--- src/rtl/scan_chain_bist_ctrl.sv ---
// Scan-chain BIST sequencer: LFSR-driven shift patterns, single-cycle captures,
// a final flush, and MISR compaction of everything unloaded from the chain.
module scan_chain_bist_ctrl #(
    parameter int          CHAIN_LEN    = 8,
    parameter int          NUM_PATTERNS = 4,
    parameter logic [15:0] SEED         = 16'h0001
) (
    input  logic        CLK,
    input  logic        RSTB,
    input  logic        START,
    input  logic        ABORT,
    input  logic        SO,
    output logic        SE,
    output logic        SI,
    output logic        BUSY,
    output logic        DONE,
    output logic [15:0] SIGNATURE,
    output logic [15:0] PAT_CNT
);

    localparam int               CNT_W      = $clog2(CHAIN_LEN + 1);
    localparam logic [15:0]      SEED_EFF   = (SEED == 16'h0000) ? 16'h0001 : SEED;
    localparam logic [CNT_W-1:0] LAST_SHIFT = CNT_W'(CHAIN_LEN - 1);
    localparam logic [15:0]      LAST_PAT   = 16'(NUM_PATTERNS - 1);

    typedef enum logic [2:0] {
        S_IDLE,
        S_SHIFT,
        S_CAPTURE,
        S_FLUSH,
        S_DONE
    } state_t;

    state_t           state;
    logic [15:0]      lfsr;
    logic [15:0]      misr;
    logic [CNT_W-1:0] shift_cnt;
    logic [15:0]      lfsr_next;
    logic [15:0]      misr_next;

    // Both registers use the same tap set; the MISR additionally folds SO into the MSB.
    assign lfsr_next = {lfsr[0] ^ lfsr[2] ^ lfsr[3] ^ lfsr[5], lfsr[15:1]};
    assign misr_next = {misr[0] ^ misr[2] ^ misr[3] ^ misr[5] ^ SO, misr[15:1]};

    // NOTE: every register here is assigned with <= so all next values are
    // computed from the same pre-edge state, independent of statement order.
    always_ff @(posedge CLK or negedge RSTB) begin
        if (!RSTB) begin
            state     <= S_IDLE;
            lfsr      <= SEED_EFF;
            misr      <= '0;
            shift_cnt <= '0;
            SE        <= 1'b0;
            SI        <= 1'b0;
            BUSY      <= 1'b0;
            DONE      <= 1'b0;
            SIGNATURE <= '0;
            PAT_CNT   <= '0;
        end else if (ABORT) begin
            // Abandon the run silently; SIGNATURE and PAT_CNT keep whatever they hold.
            state <= S_IDLE;
            SE    <= 1'b0;
            SI    <= 1'b0;
            BUSY  <= 1'b0;
            DONE  <= 1'b0;
        end else begin
            case (state)
                S_IDLE: begin
                    DONE <= 1'b0;
                    if (START) begin
                        state     <= S_SHIFT;
                        lfsr      <= SEED_EFF;
                        misr      <= '0;
                        PAT_CNT   <= '0;
                        shift_cnt <= '0;
                        SE        <= 1'b1;
                        SI        <= SEED_EFF[0];
                        BUSY      <= 1'b1;
                    end
                end

                S_SHIFT: begin
                    lfsr <= lfsr_next;
                    misr <= misr_next;
                    if (shift_cnt == LAST_SHIFT) begin
                        state     <= S_CAPTURE;
                        shift_cnt <= '0;
                        SE        <= 1'b0;
                        SI        <= 1'b0;
                    end else begin
                        shift_cnt <= shift_cnt + CNT_W'(1);
                        SI        <= lfsr_next[0];
                    end
                end

                S_CAPTURE: begin
                    PAT_CNT   <= PAT_CNT + 16'd1;
                    shift_cnt <= '0;
                    SE        <= 1'b1;
                    if (PAT_CNT == LAST_PAT) begin
                        state <= S_FLUSH;
                        SI    <= 1'b0;
                    end else begin
                        state <= S_SHIFT;
                        SI    <= lfsr[0];
                    end
                end

                S_FLUSH: begin
                    misr <= misr_next;
                    if (shift_cnt == LAST_SHIFT) begin
                        // The last unloaded bit goes straight into SIGNATURE so it is valid with DONE.
                        state     <= S_DONE;
                        shift_cnt <= '0;
                        SE        <= 1'b0;
                        BUSY      <= 1'b0;
                        DONE      <= 1'b1;
                        SIGNATURE <= misr_next;
                    end else begin
                        shift_cnt <= shift_cnt + CNT_W'(1);
                    end
                end

                S_DONE: begin
                    state <= S_IDLE;
                    DONE  <= 1'b0;
                end

                default: begin
                    state <= S_IDLE;
                    SE    <= 1'b0;
                    SI    <= 1'b0;
                    BUSY  <= 1'b0;
                    DONE  <= 1'b0;
                end
            endcase
        end
    end

endmodule
--- config.mk ---
export PLATFORM = ihp-sg13g2
export DESIGN_NAME = scan_chain_bist_ctrl
export DESIGN_NICKNAME = d
export VERILOG_FILES = /design/src/rtl/scan_chain_bist_ctrl.sv
export SDC_FILE = /design/constraint.sdc
export NUM_CORES = 1
export LEC_CHECK = 0
export ABC_AREA = 1
export ABC_CLOCK_PERIOD_IN_PS = 1800
export BUFFER_PORTS_ARGS = -buffer_cell sg13g2_buf_2
export CORE_ASPECT_RATIO = 0.9
export CORE_MARGIN = 30
export CORE_UTILIZATION = 57
export CTS_CLUSTER_SIZE = 8
export DETAILED_ROUTE_END_ITERATION = 16
export PLACE_DENSITY = 0.9
export SYNTH_ARGS = -nofsm -noshare
export SYNTH_HDL_FRONTEND = slang
export SYNTH_SLANG_ARGS = --single-unit
--- constraint.sdc ---
create_clock -name CLK -period 1.8 [get_ports CLK]
set_input_delay 0.09 -clock CLK [delete_from_list [all_inputs] [get_ports CLK]]
set_output_delay 0.09 -clock CLK [all_outputs]
set_load 0.05 [all_outputs]
==> impl_metrics.tcl, run 1 <==
set metrics [dict create \
    die_h_um 157 \
    grt_max_degree 17 \
    synth_seq_area_share_pct 61.1 \
    clockBufferDepth 2 \
    final_core_utilization_pct 68.1 \
    number_of_antenna_violations_at_the_first_check_in_global_routing 0 \
    numPlacedInstances 423 \
    antenna-diode-count 0 \
    worst_setup_hold_path_clk_slew_ns 0.03 \
    synth_area_sq_um 6020 \
    post-dp-hpwl_mm 8.23 \
    post_route_drc 0 \
    cts_sinks 75 \
    critPathMaxStageDelay_ns 0.26 \
    cts_root_buffer "buf_4" \
    drv_fanout 1 \
    metal4_length_um 369 \
    maximum_vdd_drop_mv 11.4 \
    final.fill_count 477 \
    worst_ep_required_time_ns 2.01 \
    post-route-period-util_pct 86.4 \
    area_growth_pct 15.5 \
    critPathLaunchType "flop" \
    drtPass1Iterations 4 \
    drt-vias-per-instance 6.04 \
    fp.dieArea_sq_um 26500 \
    post_cts_resized 0 \
    initial_core_util_pct 59.0 \
    io_pins 41 \
    fin_worst_hold_slack_ns 0.0550 \
    final_common_cell "dfrbpq_1" \
    worst_slack_ns 0.245 \
    hold_path.class "input port to flop" \
    die_w_um 168 \
    dr_total_vias 2688 \
    drt-metal2-wl_mm 6.16 \
    grt_setup_unrepaired "false" \
    finish.net_count 447 \
    post_cts_hold_buffer_count 0 \
    tritoncts "done" \
    max_slew_violation_total_from_the_final_report 0 \
    max-cap-violations 0 \
    ys_ff_latch 75 \
    yosys_synthesis_warning_count 1 \
    stdcell_count 445 \
    p_leak_nw 246 \
    fmax_mhz 643 \
    track_usage_pct 5.56 \
    yosysUniqueCellTypes 23 \
    drt_iter0_drc 146 \
    drive_above_1_share_pct 15.7 \
    placement_rows 25 \
    worstSkewPairLatency_ns 0.33 \
    final_routed_wirelength_mm 10.8 \
    post-cts-setup-buffers 0 \
    regArea_sq_um 3670 \
    path_cells "inv_1 > nand3_1 > inv_1 > nor2_1 > nand2_1 > a21oi_1 > buf_2 > buf_1 > nand3_1 > o21ai_1" \
    status "finished with violations" \
    crit_slowest_cell "dfrbpq_1" \
    pre_cts_ws_ns 0.288 \
    overall_overflow_remaining_after_global_route 0 \
    timing_worst_slew_pin_value_ns 0.350 \
    drt.antenna.violating_nets 0 \
    core_region_area_sq_um 10200 \
    final_hold_violation_count 0 \
    commonest_cells_after_routing_fill_and_taps_aside "dfrbpq_1, inv_1, o21ai_1, nand2_1, buf_2" \
    taps 0 \
    place.port_buffers 40 \
    wl_metal3_mm 4.23 \
    violations_in_the_final_reports "fanout limit" \
    syn-instance-count 363 \
    drt-wirelength-per-cell_um 24.2 \
    fin_tns_setup_ns 0 \
    globalplace.congestion 0.500 \
    setup_viol 0 \
    syn-num-nets 368 \
    cp.arrival_ns 1.76 \
    avg_inst_size_synth_sq_um 16.6 \
    timing.critical_path.to_type "flop" \
    worst-setup-path-type "flop to flop" \
    power-per-cell-area_nw_per_um2 602 \
    via_count_of_the_first_global_routing_pass 2653 \
    grt_pass1_wl_mm 16.9 \
    critical_path_maximum_fanout 8 \
    max_slew_margin_pct 86.0 \
    cts_buffers 17 \
    multi_input_comb_area_sq_um 1920 \
    h-tree-depth 4 \
    period_minus_slack_ns 1.56 \
    worst_clock_skew_ns 0.00238 \
]
-- per-stage QoR --
step	cell area, sq um	total power (W)
global placement	6530	0.00308
CTS	6950	0.00420
floorplan	6020	0.00291
finish	6950	0.00418
detailed placement	6530	0.00310
global route	6950	0.00431
-- sequential cells by signal, indices dropped and copies added (netlist names) --
register and cells:
PAT_CNT 16, misr 16, DONE 1, BUSY 1
SI 1, SIGNATURE 16, shift_cnt 4, lfsr 16
SE 1, state 3
-- path summary, 6_finish.rpt --
kind                                                from                        to  slack, ns  depth (start not counted)
worst min-delay path                               ABORT      state[0]$_DFFE_PN0P_       0.05                          3
worst max register to register      state[1]$_DFFE_PN0P_       misr[2]$_DFFE_PN0P_       0.24                         10
worst min register to register  shift_cnt[3]$_DFFE_PN0P_  shift_cnt[3]$_DFFE_PN0P_       0.28                          1
max in group asynchronous                           RSTB    PAT_CNT[8]$_DFFE_PN0P_       1.32                          3
min in group asynchronous                           RSTB       misr[8]$_DFFE_PN0P_       0.16                          2
worst max-delay path                state[1]$_DFFE_PN0P_       misr[2]$_DFFE_PN0P_       0.24                         10
-- cells by family (layout without fill, tap and decap cells) --
| group | Yosys count | in the layout | synth area share [%] |
|---|---|---|---|
| simple gates | 139 | 139 | 19.8 |
| flops | 75 | 75 | 61.1 |
| buf+inv | 74 | 156 | 7.03 |
| compound gates | 68 | 68 | 10.4 |
| xor+xnor | 7 | 7 | 1.69 |
-- area by class of cell --
class / instances / area share (%)
clock buffers: 17 / 5.64
inverters: 64 / 5.04
multi-input cells: 214 / 27.6
flip-flops and latches: 75 / 52.9
repair buffers: 70 / 8.41
clock inverters: 5 / 0.392
-- critical path, delay by kind of cell, from the launching register on --
family | cells | cell delay (ns)
DFF | 1 | 0.26
buffers and inverters | 4 | 0.50
and+or+nand+nor | 4 | 0.38
AOI/OAI and AO/OA | 2 | 0.29
-- cell usage after synthesis --
| master | n | share of area, % |
|---|---|---|
| a21o_1 | 1 | 0.21 |
| a21oi_1 | 13 | 2.0 |
| a221oi_1 | 1 | 0.24 |
| buf_1 | 10 | 1.2 |
| dfrbpq_1 | 75 | 61 |
| inv_1 | 63 | 5.7 |
| inv_2 | 1 | 0.12 |
| nand2_1 | 48 | 5.8 |
| nand2_2 | 2 | 0.36 |
| nand2b_1 | 2 | 0.30 |
| nand3_1 | 26 | 3.9 |
| nand3b_1 | 2 | 0.42 |
| nand4_1 | 3 | 0.54 |
| nor2_1 | 25 | 3.0 |
| nor2_2 | 3 | 0.54 |
| nor2b_1 | 3 | 0.45 |
| nor2b_2 | 1 | 0.21 |
| nor3_1 | 15 | 2.3 |
| nor3_2 | 4 | 1.1 |
| nor4_1 | 5 | 0.90 |
| o21ai_1 | 53 | 8.0 |
| xnor2_1 | 6 | 1.4 |
| xor2_1 | 1 | 0.24 |
-- metal layers --
layer	vias to the layer above	part of all wire [%]	track usage [%]
Metal3	87	39	8.01
Metal5	-	0	0
Metal4	0	3.4	0.0519
Metal2	1196	57	15.1
Metal1	1405	-	-
-- report_power, final --
part	internal, W	switching, W
clock	0.000677	0.000418
combinational	0.000150	0.000388
sequential	0.00248	0.0000692
Note: power is estimated with default switching activity, not from simulation.
==> run 2: changes to the inputs <==
Settings changed: CELL_PAD_IN_SITES_DETAIL_PLACEMENT from default to 1, CELL_PAD_IN_SITES_GLOBAL_PLACEMENT from default to 2, CORE_UTILIZATION 57 to 38, PLACE_DENSITY 0.9 to 0.89, SLEW_MARGIN from default to 10.
==> impl_metrics.tcl, run 2 (synthesis gave the netlist of run 1 again) <==
set metrics [dict create \
    status "finished with violations" \
    violations_in_the_final_reports "fanout limit" \
    worst_ep_required_time_ns 2.00 \
    drv_fanout 1 \
    final_routed_wirelength_mm 11.7 \
    overall_overflow_remaining_after_global_route 0 \
    comb_power_share_pct 13.1 \
    drive_above_1_share_pct 15.0 \
    h-tree-depth 4 \
    grt_max_degree 17 \
    hold_path_startpoint "ABORT" \
    taps 0 \
    path_cells "inv_1 > nand3_1 > inv_1 > nor2_1 > nand2_1 > a21oi_1 > buf_1 > nand3_1 > o21ai_1" \
    timing_worst_slew_pin_value_ns 0.305 \
    dr_total_vias 2624 \
    placedInstanceArea_sq_um 6580 \
    fin_tns_setup_ns 0 \
    tritoncts "done" \
    cts_root_buffer "buf_4" \
    post_route_drc 0 \
    area_growth_pct 16.5 \
    clk_pwr_share_pct 26.5 \
    cp.arrival_ns 1.71 \
    grt_pass1_wl_mm 18.5 \
    number_of_antenna_violations_at_the_first_check_in_global_routing 0 \
    worstSkewPairLatency_ns 0.34 \
    via_count_of_the_first_global_routing_pass 2878 \
    worst-setup-path-type "flop to flop" \
    drt-wirelength-per-cell_um 25.8 \
    share_of_total_power_consumed_by_net_switching_pct 21.4 \
    timing.critical_path.to_type "flop" \
    share_of_total_power_in_sequential_cells_pct 60.5 \
    drt-vias-per-instance 5.79 \
    power-per-cell-area_nw_per_um2 601 \
    globalplace.congestion 0.492 \
    finish.net_count 455 \
    max_slew_violation_total_from_the_final_report 0 \
    placement_rows 31 \
    worst_setup_hold_path_clk_slew_ns 0.03 \
    commonest_cells_after_routing_fill_and_taps_aside "dfrbpq_1, inv_1, o21ai_1, nand2_1, buf_2" \
    cts_buffers 17 \
    drt.antenna.violating_nets 0 \
    place.port_buffers 40 \
    drt_iter0_drc 50 \
    initial_core_util_pct 38.9 \
    drtPass1Iterations 4 \
    post-dp-hpwl_mm 9.16 \
    p_leak_nw 516 \
    final_core_utilization_pct 45.3 \
    final_hold_violation_count 0 \
    r2r-end "misr[2]$_DFFE_PN0P_" \
    setup_viol 0 \
    antenna-diode-count 0 \
    max_slew_margin_pct 87.8 \
    hold_path.class "input port to flop" \
    cts_sinks 75 \
    clockBufferDepth 2 \
    rr_worst_depth 9 \
    fp.dieArea_sq_um 34600 \
    maximum_vdd_drop_mv 26.5 \
    final_common_cell "dfrbpq_1" \
    reg2reg_setup_slack_ns 0.29 \
    critical_path_maximum_fanout 8 \
    fmax_mhz 662 \
    power.net_switching_w 0.000904 \
    die_w_um 193 \
    die_h_um 179 \
    track_usage_pct 4.77 \
    crit_slowest_cell "a21oi_1" \
    post-route-period-util_pct 84.0 \
    cellInternalPower_w 0.00331 \
    r2r-start "state[1]$_DFFE_PN0P_" \
    max-cap-violations 0 \
    hold_depth 3 \
    critPathLaunchType "flop" \
    period_minus_slack_ns 1.51 \
    critPathMaxStageDelay_ns 0.29 \
    core_region_area_sq_um 15500 \
    worst_clock_skew_ns 0.00832 \
    grt_setup_unrepaired "false" \
    finalPower_w 0.00421 \
    hold_path_end "state[0]$_DFFE_PN0P_" \
    io_pins 41 \
    design_area_sq_um 7010 \
]
==> run 2: cell count changes in the layout (fill, tap and decap cells not counted), sizes merged <==
cell | before | now
buf | 87 | 94
dlygate4sd3 | 0 | 1
==> run 2: through the flow <==
stage | hold WS (ns) | setup WS, ns | instances
final | 0.0541 | 0.288 | 453
after global placement | 0.268 | 0.382 | 430
after floorplan | 0.187 | 0.339 | 363
after global routing | 0.0532 | 0.116 | 453
after CTS | 0.0475 | 0.299 | 453
after detailed placement | 0.273 | 0.315 | 430
==> run 2: what timing repair did <==
item,4_1_cts,5_1_grt
hold buffers,1,0
setup buffers,0,0
setup endpoints to repair,0,0
gates resized for setup,0,0
endpoints found under the hold margin,5,0
==> run 2: per-layer routing <==
layer	vias up	part of all wire (%)	routed length [um]	global-route usage [%]
Metal1	1414	-	-	-
Metal2	1184	56	6590	12.2
Metal3	26	43	4980	7.44
Metal4	0	1.1	134	0
Metal5	-	0	0	0
==> run 2: area by class of cell <==
cell class	count	area [sq um]
clock buffers	17	392
multi-input cells	214	1920
flip-flops and latches	75	3670
clock inverters	5	27.2
fillers	1080	8460
inverters	64	350
repair buffers	78	648
==> run 2: critical path: cells and delay by family (launching register included) <==
family	cells	cell delay, ns
buffers and inverters	3	0.39
and+or+nand+nor	4	0.40
AOI/OAI and AO/OA	2	0.35
DFF	1	0.25
==> run 2: worst max-delay path by stage <==
stage	from	to	slack, ns
after floorplan	PAT_CNT[0]$_DFFE_PN0P_	PAT_CNT[14]$_DFFE_PN0P_	0.34
after global placement	PAT_CNT[0]$_DFFE_PN0P_	PAT_CNT[15]$_DFFE_PN0P_	0.38
after detailed placement	state[1]$_DFFE_PN0P_	misr[2]$_DFFE_PN0P_	0.32
after CTS	state[1]$_DFFE_PN0P_	misr[2]$_DFFE_PN0P_	0.30
after global routing	state[1]$_DFFE_PN0P_	misr[2]$_DFFE_PN0P_	0.12
final	state[1]$_DFFE_PN0P_	misr[2]$_DFFE_PN0P_	0.29
==> run 2: power by group through the flow <==
stage	logic, W	registers [W]	clock network, W
final	0.000551	0.00255	0.00112
after global routing	0.000615	0.00256	0.00121
after CTS	0.000560	0.00255	0.00114
after detailed placement	0.000552	0.00257	0
after global placement	0.000537	0.00257	0
after floorplan	0.000268	0.00264	0
